===== config.mk =====
export PLATFORM = ihp-sg13g2
export DESIGN_NAME = seg_code_sequencer
export DESIGN_NICKNAME = d
export VERILOG_FILES = /design/src/rtl/seg_pkg.sv /design/src/rtl/btn_debounce.sv /design/src/rtl/seg_code_sequencer.sv
export SDC_FILE = /design/constraint.sdc
export NUM_CORES = 1
export LEC_CHECK = 0
export BUFFER_PORTS_ARGS = -buffer_cell sg13g2_buf_2
export CAP_MARGIN = 5
export CORE_MARGIN = 24
export CORE_UTILIZATION = 55
export CTS_CLUSTER_DIAMETER = 200
export CTS_CLUSTER_SIZE = 7
export DETAILED_ROUTE_END_ITERATION = 8
export GPL_TIMING_DRIVEN = 0
export PLACE_DENSITY = 0.74
export SLEW_MARGIN = 20
export SYNTH_ARGS = -nofsm -noshare
export SYNTH_HDL_FRONTEND = slang
export SYNTH_HIERARCHICAL = 1
export SYNTH_SLANG_ARGS = --single-unit

===== constraint.sdc =====
create_clock -name clk -period 1.6 [get_ports clk]
set_clock_uncertainty 0.2 [all_clocks]
set_input_delay 0.24 -clock clk [delete_from_list [all_inputs] [get_ports clk]]
set_output_delay 0.24 -clock clk [all_outputs]
set_load 0.01 [all_outputs]

===== src/rtl/seg_pkg.sv =====
// Shared types and helpers for the 7-segment code sequencer.
package seg_pkg;

  localparam int CODE_W = 3;

  typedef enum logic [1:0] {
    MANUAL    = 2'd0,
    AUTO      = 2'd1,
    AUTO_HOLD = 2'd2
  } seq_state_e;

  // dir=0 counts up, dir=1 counts down; both wrap inside 0..max
  function automatic logic [CODE_W-1:0] next_code(input logic [CODE_W-1:0] code,
                                                  input logic [CODE_W-1:0] max,
                                                  input logic              dir);
    if (dir) next_code = (code == '0) ? max : code - 1'b1;
    else     next_code = (code == max) ? '0 : code + 1'b1;
  endfunction

endpackage


===== src/rtl/btn_debounce.sv =====
// Two-flop synchroniser plus run-length debouncer for one raw button.
module btn_debounce #(
  parameter int DEBOUNCE_CYCLES = 16
) (
  input  logic clk,
  input  logic rst_n,
  input  logic raw,
  output logic level,
  output logic rise_pulse
);

  localparam int CW = $clog2(DEBOUNCE_CYCLES);
  localparam logic [CW-1:0] CNT_TERM = CW'(DEBOUNCE_CYCLES - 1);

  logic [1:0]    sync;
  logic [CW-1:0] cnt;
  logic          sampled;

  assign sampled = sync[1];

  // A new level is accepted only after DEBOUNCE_CYCLES consecutive differing samples
  always_ff @(posedge clk or negedge rst_n) begin
    if (!rst_n) begin
      sync       <= '0;
      cnt        <= '0;
      level      <= 1'b0;
      rise_pulse <= 1'b0;
    end else begin
      sync       <= {sync[0], raw};
      rise_pulse <= 1'b0;
      if (sampled != level) begin
        if (cnt == CNT_TERM) begin
          level      <= sampled;
          cnt        <= '0;
          rise_pulse <= sampled;
        end else begin
          cnt <= cnt + 1'b1;
        end
      end else begin
        cnt <= '0;
      end
    end
  end

endmodule


===== src/rtl/seg_code_sequencer.sv =====
// Generates the 3-bit A/B/C code for the 7-segment decoder, manual or timed stepping.
// Build option: SEQ_DIR_EN adds btn_dir, a debounced button that toggles count direction.
module seg_code_sequencer
  import seg_pkg::*;
#(
  parameter int DEBOUNCE_CYCLES = 16,
  parameter int AUTO_PERIOD     = 50,
  parameter int CODE_MAX        = 7
) (
  input  logic clk,
  input  logic rst_n,
  input  logic btn_step,
  input  logic btn_mode,
  input  logic hold,
`ifdef SEQ_DIR_EN
  input  logic btn_dir,
`endif
  output logic code_a,
  output logic code_b,
  output logic code_c,
  output logic auto_mode,
  output logic step_pulse
);

  localparam int TW = $clog2(AUTO_PERIOD);
  localparam logic [TW-1:0]     T_TERM = TW'(AUTO_PERIOD - 1);
  localparam logic [CODE_W-1:0] C_MAX  = CODE_W'(CODE_MAX);

  seq_state_e        state, state_nx;
  logic [TW-1:0]     timer, timer_nx;
  logic [CODE_W-1:0] code;
  logic              adv;
  logic              step_p, mode_p, dir;
  logic              unused_step_lvl, unused_mode_lvl;

  btn_debounce #(.DEBOUNCE_CYCLES(DEBOUNCE_CYCLES)) u_db_step (
    .clk(clk), .rst_n(rst_n), .raw(btn_step), .level(unused_step_lvl), .rise_pulse(step_p)
  );

  btn_debounce #(.DEBOUNCE_CYCLES(DEBOUNCE_CYCLES)) u_db_mode (
    .clk(clk), .rst_n(rst_n), .raw(btn_mode), .level(unused_mode_lvl), .rise_pulse(mode_p)
  );

`ifdef SEQ_DIR_EN
  logic dir_p, unused_dir_lvl;

  btn_debounce #(.DEBOUNCE_CYCLES(DEBOUNCE_CYCLES)) u_db_dir (
    .clk(clk), .rst_n(rst_n), .raw(btn_dir), .level(unused_dir_lvl), .rise_pulse(dir_p)
  );

  // The current advance always uses the old direction; a toggle lands afterwards
  always_ff @(posedge clk or negedge rst_n) begin
    if (!rst_n)     dir <= 1'b0;
    else if (dir_p) dir <= ~dir;
  end
`else
  assign dir = 1'b0;
`endif

  // Mode press has priority over step; terminal count and step merge into one advance
  always_comb begin
    state_nx = state;
    timer_nx = timer;
    adv      = 1'b0;
    unique case (state)
      MANUAL: begin
        if (mode_p) begin
          state_nx = AUTO;
          timer_nx = '0;
        end else begin
          adv = step_p;
        end
      end
      AUTO: begin
        if (mode_p) begin
          state_nx = MANUAL;
        end else begin
          if (step_p || timer == T_TERM) begin
            adv      = 1'b1;
            timer_nx = '0;
          end else begin
            timer_nx = timer + 1'b1;
          end
          if (hold) state_nx = AUTO_HOLD;
        end
      end
      AUTO_HOLD: begin
        if (mode_p) begin
          state_nx = MANUAL;
        end else begin
          adv = step_p;
          if (!hold) state_nx = AUTO;
        end
      end
      default: state_nx = MANUAL;
    endcase
  end

  always_ff @(posedge clk or negedge rst_n) begin
    if (!rst_n) begin
      state      <= MANUAL;
      timer      <= '0;
      code       <= '0;
      auto_mode  <= 1'b0;
      step_pulse <= 1'b0;
    end else begin
      state      <= state_nx;
      timer      <= timer_nx;
      auto_mode  <= (state_nx != MANUAL);
      step_pulse <= adv;
      if (adv) code <= next_code(code, C_MAX, dir);
    end
  end

  assign code_a = code[2];
  assign code_b = code[1];
  assign code_c = code[0];

endmodule

===== ihp-sg13g2_excerpts/config.mk =====
# Some lines of ihp-sg13g2/config.mk
# A value set with ?= is a default, which the design's own settings replace.
export DONT_USE_CELLS += \
sg13g2_lgcp_1 \
sg13g2_sighold \
sg13g2_slgcp_1 \
sg13g2_dfrbp_2
export CORE_MARGIN ?= 17.5
export PLACE_DENSITY ?= 0.65
export MIN_ROUTING_LAYER    ?= Metal2
export MAX_ROUTING_LAYER    ?= Metal5

===== ihp-sg13g2_excerpts/tech.lef =====
# Some lines of ihp-sg13g2/lef/sg13g2_tech.lef
LAYER Metal2
  TYPE ROUTING ;
  DIRECTION VERTICAL ;
  PITCH 0.48 ;
  WIDTH 0.20 ;
END Metal2
LAYER Metal3
  TYPE ROUTING ;
  DIRECTION HORIZONTAL ;
  PITCH 0.42 ;
  WIDTH 0.20 ;
END Metal3
LAYER Metal4
  TYPE ROUTING ;
  DIRECTION VERTICAL ;
  PITCH 0.48 ;
  WIDTH 0.20 ;
END Metal4
LAYER Metal5
  TYPE ROUTING ;
  DIRECTION HORIZONTAL ;
  PITCH 0.42 ;
  WIDTH 0.20 ;
END Metal5
# Some lines of ihp-sg13g2/lef/sg13g2_stdcell.lef
SITE CoreSite
  CLASS CORE ;
  SIZE 0.48 BY 3.78 ;
END CoreSite

===== ihp-sg13g2_excerpts/setRC.tcl =====
# Some lines of ihp-sg13g2/setRC.tcl
# kohm/um and pF/um, for estimates until the routed wires are extracted.
set_layer_rc -layer Metal2 -resistance 2.53519E-03 -capacitance 1.69121E-04
set_layer_rc -layer Metal3 -resistance 1.54329E-03 -capacitance 1.82832E-04
set_layer_rc -layer Metal4 -resistance 6.31424E-04 -capacitance 1.66454E-04
set_layer_rc -layer Metal5 -resistance 6.84051E-04 -capacitance 8.57431E-05
set_wire_rc -signal -resistance 2.07259E-03 -capacitance 1.73072E-04
set_wire_rc -clock -resistance 2.48603E-03 -capacitance 1.44812E-04

===== ihp-sg13g2_excerpts/cells.lib =====
/* Excerpt of the cell library that the flow read, with its values unchanged. It holds, for a
   selection of cell families, the type with the most total area after synthesis. Some cells of the
   worst setup path after synthesis are included. Some of that path's arcs have their delay table,
   with only the index points near the path's slews and loads. Of an arc's conditions, only those
   that set its delay on the path are kept. Everything else is left out. */
/* ihp-sg13g2/lib/sg13g2_stdcell_typ_1p20V_25C.lib */
library (sg13g2_stdcell_typ_1p20V_25C) {
  delay_model : table_lookup;
  capacitive_load_unit (1,pf);
  leakage_power_unit : "1pW";
  time_unit : "1ns";
  voltage_unit : "1V";
  input_threshold_pct_fall : 50;
  input_threshold_pct_rise : 50;
  nom_temperature : 25;
  nom_voltage : 1.2;
  output_threshold_pct_fall : 50;
  output_threshold_pct_rise : 50;
  slew_lower_threshold_pct_fall : 20;
  slew_lower_threshold_pct_rise : 20;
  slew_upper_threshold_pct_fall : 80;
  slew_upper_threshold_pct_rise : 80;
  operating_conditions (sg13g2_stdcell_typ_1p20V_25C) {
    process : 1;
    temperature : 25;
    voltage : 1.2;
  }
  lu_table_template (TIMING_DELAY_7x7ds1) {
    variable_1 : input_net_transition;
    variable_2 : total_output_net_capacitance;
  }
  cell (sg13g2_a21oi_1) {
    area : 9.072;
    cell_leakage_power : 114.477;
    pin (Y) {
      direction : "output";
      function : "!((A1*A2)+B1)";
      timing () {
        related_pin : "A1";
        timing_sense : negative_unate;
        timing_type : combinational;
        cell_rise (TIMING_DELAY_7x7ds1) {
          index_1 ("0.0186, 0.0966, 0.174");
          index_2 ("0.001, 0.0234");
          values ( \
            "0.0469102, 0.178703", \
            "0.0726478, 0.211162", \
            "0.0867366, 0.238452" \
          );
        }
      }
    }
    pin (A1) {
      direction : "input";
      capacitance : 0.00301392;
      rise_capacitance : 0.00298592;
      fall_capacitance : 0.00304192;
    }
    pin (A2) {
      direction : "input";
      capacitance : 0.00304949;
      rise_capacitance : 0.00309582;
      fall_capacitance : 0.00300316;
    }
    pin (B1) {
      direction : "input";
      capacitance : 0.00287829;
      rise_capacitance : 0.0029488;
      fall_capacitance : 0.00280779;
    }
  }
  cell (sg13g2_dfrbpq_1) {
    area : 48.9888;
    cell_leakage_power : 510.516;
    pin (Q) {
      direction : "output";
      function : "IQ";
      timing () {
        related_pin : "CLK";
        timing_sense : non_unate;
        timing_type : rising_edge;
        cell_rise (TIMING_DELAY_7x7ds1) {
          index_1 ("0.0186, 0.0966, 0.174");
          index_2 ("0.001, 0.0234");
          values ( \
            "0.156312, 0.221556", \
            "0.193883, 0.259702", \
            "0.219552, 0.28525" \
          );
        }
      }
    }
    pin (CLK) {
      direction : "input";
      capacitance : 0.00276968;
      rise_capacitance : 0.00296935;
      fall_capacitance : 0.00253673;
    }
    pin (D) {
      direction : "input";
      capacitance : 0.00141962;
      rise_capacitance : 0.00140953;
      fall_capacitance : 0.00142972;
    }
    pin (RESET_B) {
      direction : "input";
      capacitance : 0.00508666;
      rise_capacitance : 0.00509659;
      fall_capacitance : 0.00507838;
    }
    ff (IQ,IQN) {
      clear : "RESET_B'";
      clocked_on : "CLK";
      next_state : "D";
    }
  }
  cell (sg13g2_nand2_1) {
    area : 7.2576;
    cell_leakage_power : 81.2456;
    pin (Y) {
      direction : "output";
      function : "!(A*B)";
    }
    pin (A) {
      direction : "input";
      capacitance : 0.00288593;
      rise_capacitance : 0.00292764;
      fall_capacitance : 0.00284422;
    }
    pin (B) {
      direction : "input";
      capacitance : 0.00297812;
      rise_capacitance : 0.00309603;
      fall_capacitance : 0.0028602;
    }
  }
  cell (sg13g2_nand4_1) {
    area : 10.8864;
    pin (Y) {
      direction : "output";
      function : "!(A*B*C*D)";
      timing () {
        related_pin : "D";
        timing_sense : negative_unate;
        timing_type : combinational;
        cell_fall (TIMING_DELAY_7x7ds1) {
          index_1 ("0.0186, 0.0966");
          index_2 ("0.001, 0.0234, 0.039");
          values ( \
            "0.0829563, 0.26089, 0.383439", \
            "0.108794, 0.289985, 0.412895" \
          );
        }
      }
    }
    pin (A) {
      direction : "input";
      capacitance : 0.00287103;
      rise_capacitance : 0.00290247;
      fall_capacitance : 0.00283958;
    }
    pin (B) {
      direction : "input";
      capacitance : 0.00301034;
      rise_capacitance : 0.00310698;
      fall_capacitance : 0.00291369;
    }
    pin (C) {
      direction : "input";
      capacitance : 0.00302907;
      rise_capacitance : 0.00313842;
      fall_capacitance : 0.00291972;
    }
    pin (D) {
      direction : "input";
      capacitance : 0.00299934;
      rise_capacitance : 0.00312127;
      fall_capacitance : 0.00287742;
    }
  }
  cell (sg13g2_nor2b_2) {
    area : 12.7008;
    pin (Y) {
      direction : "output";
      function : "!(A+!B_N)";
      timing () {
        related_pin : "B_N";
        timing_sense : positive_unate;
        timing_type : combinational;
        cell_rise (TIMING_DELAY_7x7ds1) {
          index_1 ("0.0966, 0.174");
          index_2 ("0.001, 0.0468");
          values ( \
            "0.116584, 0.252127", \
            "0.14183, 0.278166" \
          );
        }
      }
    }
    pin (A) {
      direction : "input";
      capacitance : 0.00567165;
      rise_capacitance : 0.00582798;
      fall_capacitance : 0.00551533;
    }
    pin (B_N) {
      direction : "input";
      capacitance : 0.00268047;
      rise_capacitance : 0.00272502;
      fall_capacitance : 0.00263592;
    }
  }
  cell (sg13g2_o21ai_1) {
    area : 9.072;
    cell_leakage_power : 126.64;
    pin (Y) {
      direction : "output";
      function : "!((A1+A2)*B1)";
    }
    pin (A1) {
      direction : "input";
      capacitance : 0.00337155;
      rise_capacitance : 0.00346418;
      fall_capacitance : 0.00327892;
    }
    pin (A2) {
      direction : "input";
      capacitance : 0.0033406;
      rise_capacitance : 0.00352754;
      fall_capacitance : 0.00315366;
    }
    pin (B1) {
      direction : "input";
      capacitance : 0.00320963;
      rise_capacitance : 0.00329962;
      fall_capacitance : 0.00311964;
    }
  }
  cell (sg13g2_xor2_1) {
    area : 14.5152;
    pin (X) {
      direction : "output";
      function : "(A^B)";
      timing () {
        related_pin : "B";
        timing_sense : positive_unate;
        timing_type : combinational;
        when : "!A";
        cell_rise (TIMING_DELAY_7x7ds1) {
          index_1 ("0.0186, 0.0966, 0.174");
          index_2 ("0.001, 0.0234, 0.039");
          values ( \
            "0.0748588, 0.203347, 0.292217", \
            "0.106176, 0.236836, 0.326459", \
            "0.127468, 0.258204, 0.347816" \
          );
        }
      }
    }
    pin (A) {
      direction : "input";
      capacitance : 0.00574527;
      rise_capacitance : 0.00581365;
      fall_capacitance : 0.00567688;
    }
    pin (B) {
      direction : "input";
      capacitance : 0.00513561;
      rise_capacitance : 0.00521677;
      fall_capacitance : 0.00505445;
    }
  }
}

# The excerpt's cells in the synthesized netlist
[synth_cells_by_type]
columns = ["cell_type", "n", "area_um2"]
rows = [
  ["dfrbpq_1", 29, 1420.7],
  ["o21ai_1", 11, 99.8],
  ["a21oi_1", 10, 90.7],
  ["nand2_1", 11, 79.8],
  ["xor2_1", 5, 72.6],
  ["nand4_1", 5, 54.4],
  ["nor2b_2", 2, 25.4],
  ["types not in the excerpt (16)", 44, 420.9],
  ["all cells", 117, 2264.3],
]

# Worst setup path after synthesis, arc by arc
# No wires, ideal clock.
[synth_path_start]
path_type = "flip-flop to flip-flop"
launch_clk_at_ns = 0.0000
[synth_arcs]
columns = ["cell_type", "arc", "edges", "input_slew_ns", "load_pF", "cell_delay_ns", "out_arrival_ns"]
rows = [
  ["dfrbpq_1", "CLK->Q", "rise->rise", 0.0000, 0.0226, 0.2100, 0.2100],
  ["nor2b_2", "B_N->Y", "rise->rise", 0.0999, 0.0091, 0.1417, 0.3517],
  ["nand4_1", "D->Y", "rise->fall", 0.0640, 0.0120, 0.1859, 0.5377],
  ["a21oi_1", "A1->Y", "fall->rise", 0.1666, 0.0052, 0.1137, 0.6514],
  ["xor2_1", "B->X", "rise->rise", 0.0770, 0.0014, 0.1007, 0.7521],
]
[synth_path_end]
arrival_ns = 0.7521
t_required_ns = 1.2762
slack_ns = 0.5241

==> impl_metrics.tcl <==
set metrics [dict create \
    viasPerCell 5.912 \
    wirelength_um 3091 \
    postLayoutCellArea_um2 2562 \
    well_tap_count 0 \
    drc 0 \
    slew_headroom_pct 89.57 \
    p_leak_nw 94.17 \
    ys_ff_latch 29 \
    crit_cells 4 \
    diodes 0 \
    regToRegSetupSlack_ps 370 \
    cp-start-kind "register" \
    place_inst 131 \
    grt_pass1_vias 870 \
    grtUsageTotal_pct 3.914 \
    io_pins 10 \
    cts-resized-gates 0 \
    cpPeakStageDelay_ps 260 \
    critPathCaptureType "register" \
    drtIter0Drc 21 \
    syn-num-nets 122 \
    finalSetupViolCount 0 \
    start_util_pct 58.65 \
    max_freq_ghz 0.8158 \
    overflow 0 \
    syn_area_um2 2264 \
    cts_tree "built" \
    layout.cells.non_filler 148 \
    io_buffers 9 \
    critPathMaxFanout 7 \
    period_minus_slack_ps 1226 \
    finalCoreUtilization_pct 66.35 \
    placedInstanceArea_um2 2382 \
    ir_worst_vdd_v 0.006316 \
    clk_path_buf_depth 2 \
    rr_startpoint "timer[0]" \
    cts_sinks 29 \
    wl_per_cell_um 20.89 \
    crit_end "code[2]" \
    drv_fanout 0 \
    required_ps 1500 \
    finalSetupTns_ps 0 \
    hold_class "register to register" \
    synth_cell_types 23 \
    clk_pin_slew_ps 50 \
    die_area_um2 12580 \
    slew_violations 0 \
    min_period_over_period_pct 76.61 \
    antenna_found_initial 0 \
    grt_max_degree 9 \
    power.density_nw_per_um2 512.1 \
    regToRegEndpoint "code[2]" \
    layout.nets 152 \
    path_delay_family "simple AND/OR/NAND/NOR gates" \
    avgSynthCellArea_um2 19.35 \
    path_buf_inv 0 \
    cts_max_level 3 \
    postRouteAntennaNets 0 \
    vias 875 \
    rsz0062_at_grt "no" \
    synthCells 117 \
    worst_pin_slew_ps 261.6 \
    synth_warnings 5 \
    drt_first_pass_iters 4 \
    drive_above_1_share_pct 16.22 \
    numCtsBuffers 9 \
    critPathArrivalTime_ps 1130 \
    dp_hpwl_um 2204 \
    dieWidth_um 112.2 \
    max_cap_violations 0 \
    r2r_cells 4 \
    clk_latency_ps 230 \
    hold_viol 0 \
    status "finished clean" \
    cts_root_buf "buf_2" \
    die_h_um 112.2 \
    grt_pass1_wl_um 5212 \
    crit_chain "nor2b_2, nand4_1, a21oi_1, xor2_1" \
    critPathKind "register to register" \
    setup.worst_path.start "timer[0]" \
    cp_slowest_cell "dfrbpq_1" \
    coreArea_um2 3861 \
    row_count 16 \
    seq_area_frac_synth_pct 62.74 \
    area_growth_pct 13.14 \
    gp_routability_congestion 0.4944 \
]
[cells in the final DEF, fill, tap and decap left out, drive strengths merged, types with 2 or more instances in the layout]
cell type / Yosys / routed
dfrbpq: 29 / 29
buf: 0 / 23
nand2: 11 / 11
o21ai: 11 / 11
a21oi: 11 / 11
inv: 7 / 10
nor2: 9 / 9
xnor2: 5 / 5
nand4: 5 / 5
xor2: 5 / 5
nor3: 5 / 5
dlygate4sd3: 0 / 5
nand3: 4 / 4
nor2b: 4 / 4
and2: 2 / 2
nor4: 2 / 2
a21o: 2 / 2
or2: 2 / 2
[cells in the mapped netlist]
cell type | count | area share, %
or2_2 | 1 | 0.48
inv_1 | 7 | 1.7
nand2b_1 | 1 | 0.40
mux2_1 | 1 | 0.80
or2_1 | 1 | 0.40
a22oi_1 | 1 | 0.48
xor2_1 | 5 | 3.2
nor2_2 | 2 | 0.96
nor4_1 | 2 | 0.96
nand4_1 | 5 | 2.4
o21ai_1 | 11 | 4.4
nor3_1 | 5 | 2.0
xnor2_1 | 5 | 3.2
and2_1 | 2 | 0.80
a21oi_2 | 1 | 0.64
dfrbpq_1 | 29 | 63
nand3_1 | 4 | 1.6
nor2b_2 | 2 | 1.1
nor2_1 | 7 | 2.2
a21o_1 | 2 | 1.1
nand2_1 | 11 | 3.5
nor2b_1 | 2 | 0.80
a21oi_1 | 10 | 4.0
[metal layers]
| metal | track usage (%) | vias to the layer above | wire, µm |
|---|---|---|---|
| Metal3 | 6.176 | 8 | 1303 |
| Metal5 | 0 | - | 0 |
| Metal2 | 9.920 | 382 | 1750 |
| Metal1 | - | 485 | - |
| Metal4 | 0 | 0 | 36 |
[through the flow]
step           hold slack, ps  power, mW  worst slack [ps]
2_1_floorplan          -16.42      1.027             524.1
5_1_grt                 92.44      1.371             298.1
3_5_place_dp           -13.42      1.045             285.1
6_report                86.45      1.312             374.3
3_3_place_gp           -15.33      1.041             403.7
4_1_cts                 90.28      1.323             380.8
[worst reg2reg max path: stages, from the launching register on]
cell and delay [ps]:
dfrbpq_1 260, nor2b_2 160, nand4_1 240, a21oi_1 130, xor2_1 120
[worst min path at each step]
stage                      startpoint                end  depth (start not counted)  slack, ps
floorplan           u_db_mode/sync[0]  u_db_mode/sync[1]                          0        -20
global placement    u_db_mode/sync[0]  u_db_mode/sync[1]                          0        -20
detailed placement  u_db_mode/sync[0]  u_db_mode/sync[1]                          0        -10
CTS                           code[2]            code[2]                          1         90
global route                    rst_n   u_db_step/cnt[2]                          2         90
finish                        code[2]            code[2]                          1         90
[sequential cells by signal, indices dropped and copies added, names as in the netlist, 2 cells and up]
register,cells
timer,6
u_db_mode/cnt,4
u_db_step/cnt,4
code,3
state,2
u_db_mode/sync,2
u_db_step/sync,2
[power by group]
group	internal, mW	switching (mW)	total [mW]
Combinational	0.0195	0.0181	0.0376
Sequential	0.992	0.00970	1.00
Clock	0.115	0.157	0.273
Total	1.13	0.185	1.31
[timing repair]
| action | CTS | global route |
|---|---|---|
| hold endpoints to repair | 5 | 0 |
| setup buffers | 0 | 0 |
| hold buffers | 5 | 0 |
[cell type report]
cell class | instances | area (µm²)
Sequential cell | 29 | 1421
Fill cell | 184 | 1299
Multi-Input combinational cell | 81 | 805.6
Timing Repair Buffer | 19 | 199.6
Clock buffer | 9 | 81.65
Inverter | 7 | 38.10
Clock inverter | 3 | 16.33
[cells by family (layout without fill, tap and decap cells)]
kind of cell	count (synthesis)	in the layout	synth area share, %
AO/OA/AOI/OAI	25	25	10.66
AND/OR/NAND/NOR	45	45	17.71
XOR/XNOR	10	10	6.410
buffers and inverters	7	38	1.683
multiplexers	1	1	0.8013
flip-flops	29	29	62.74
(Power assumes the default switching activity.)
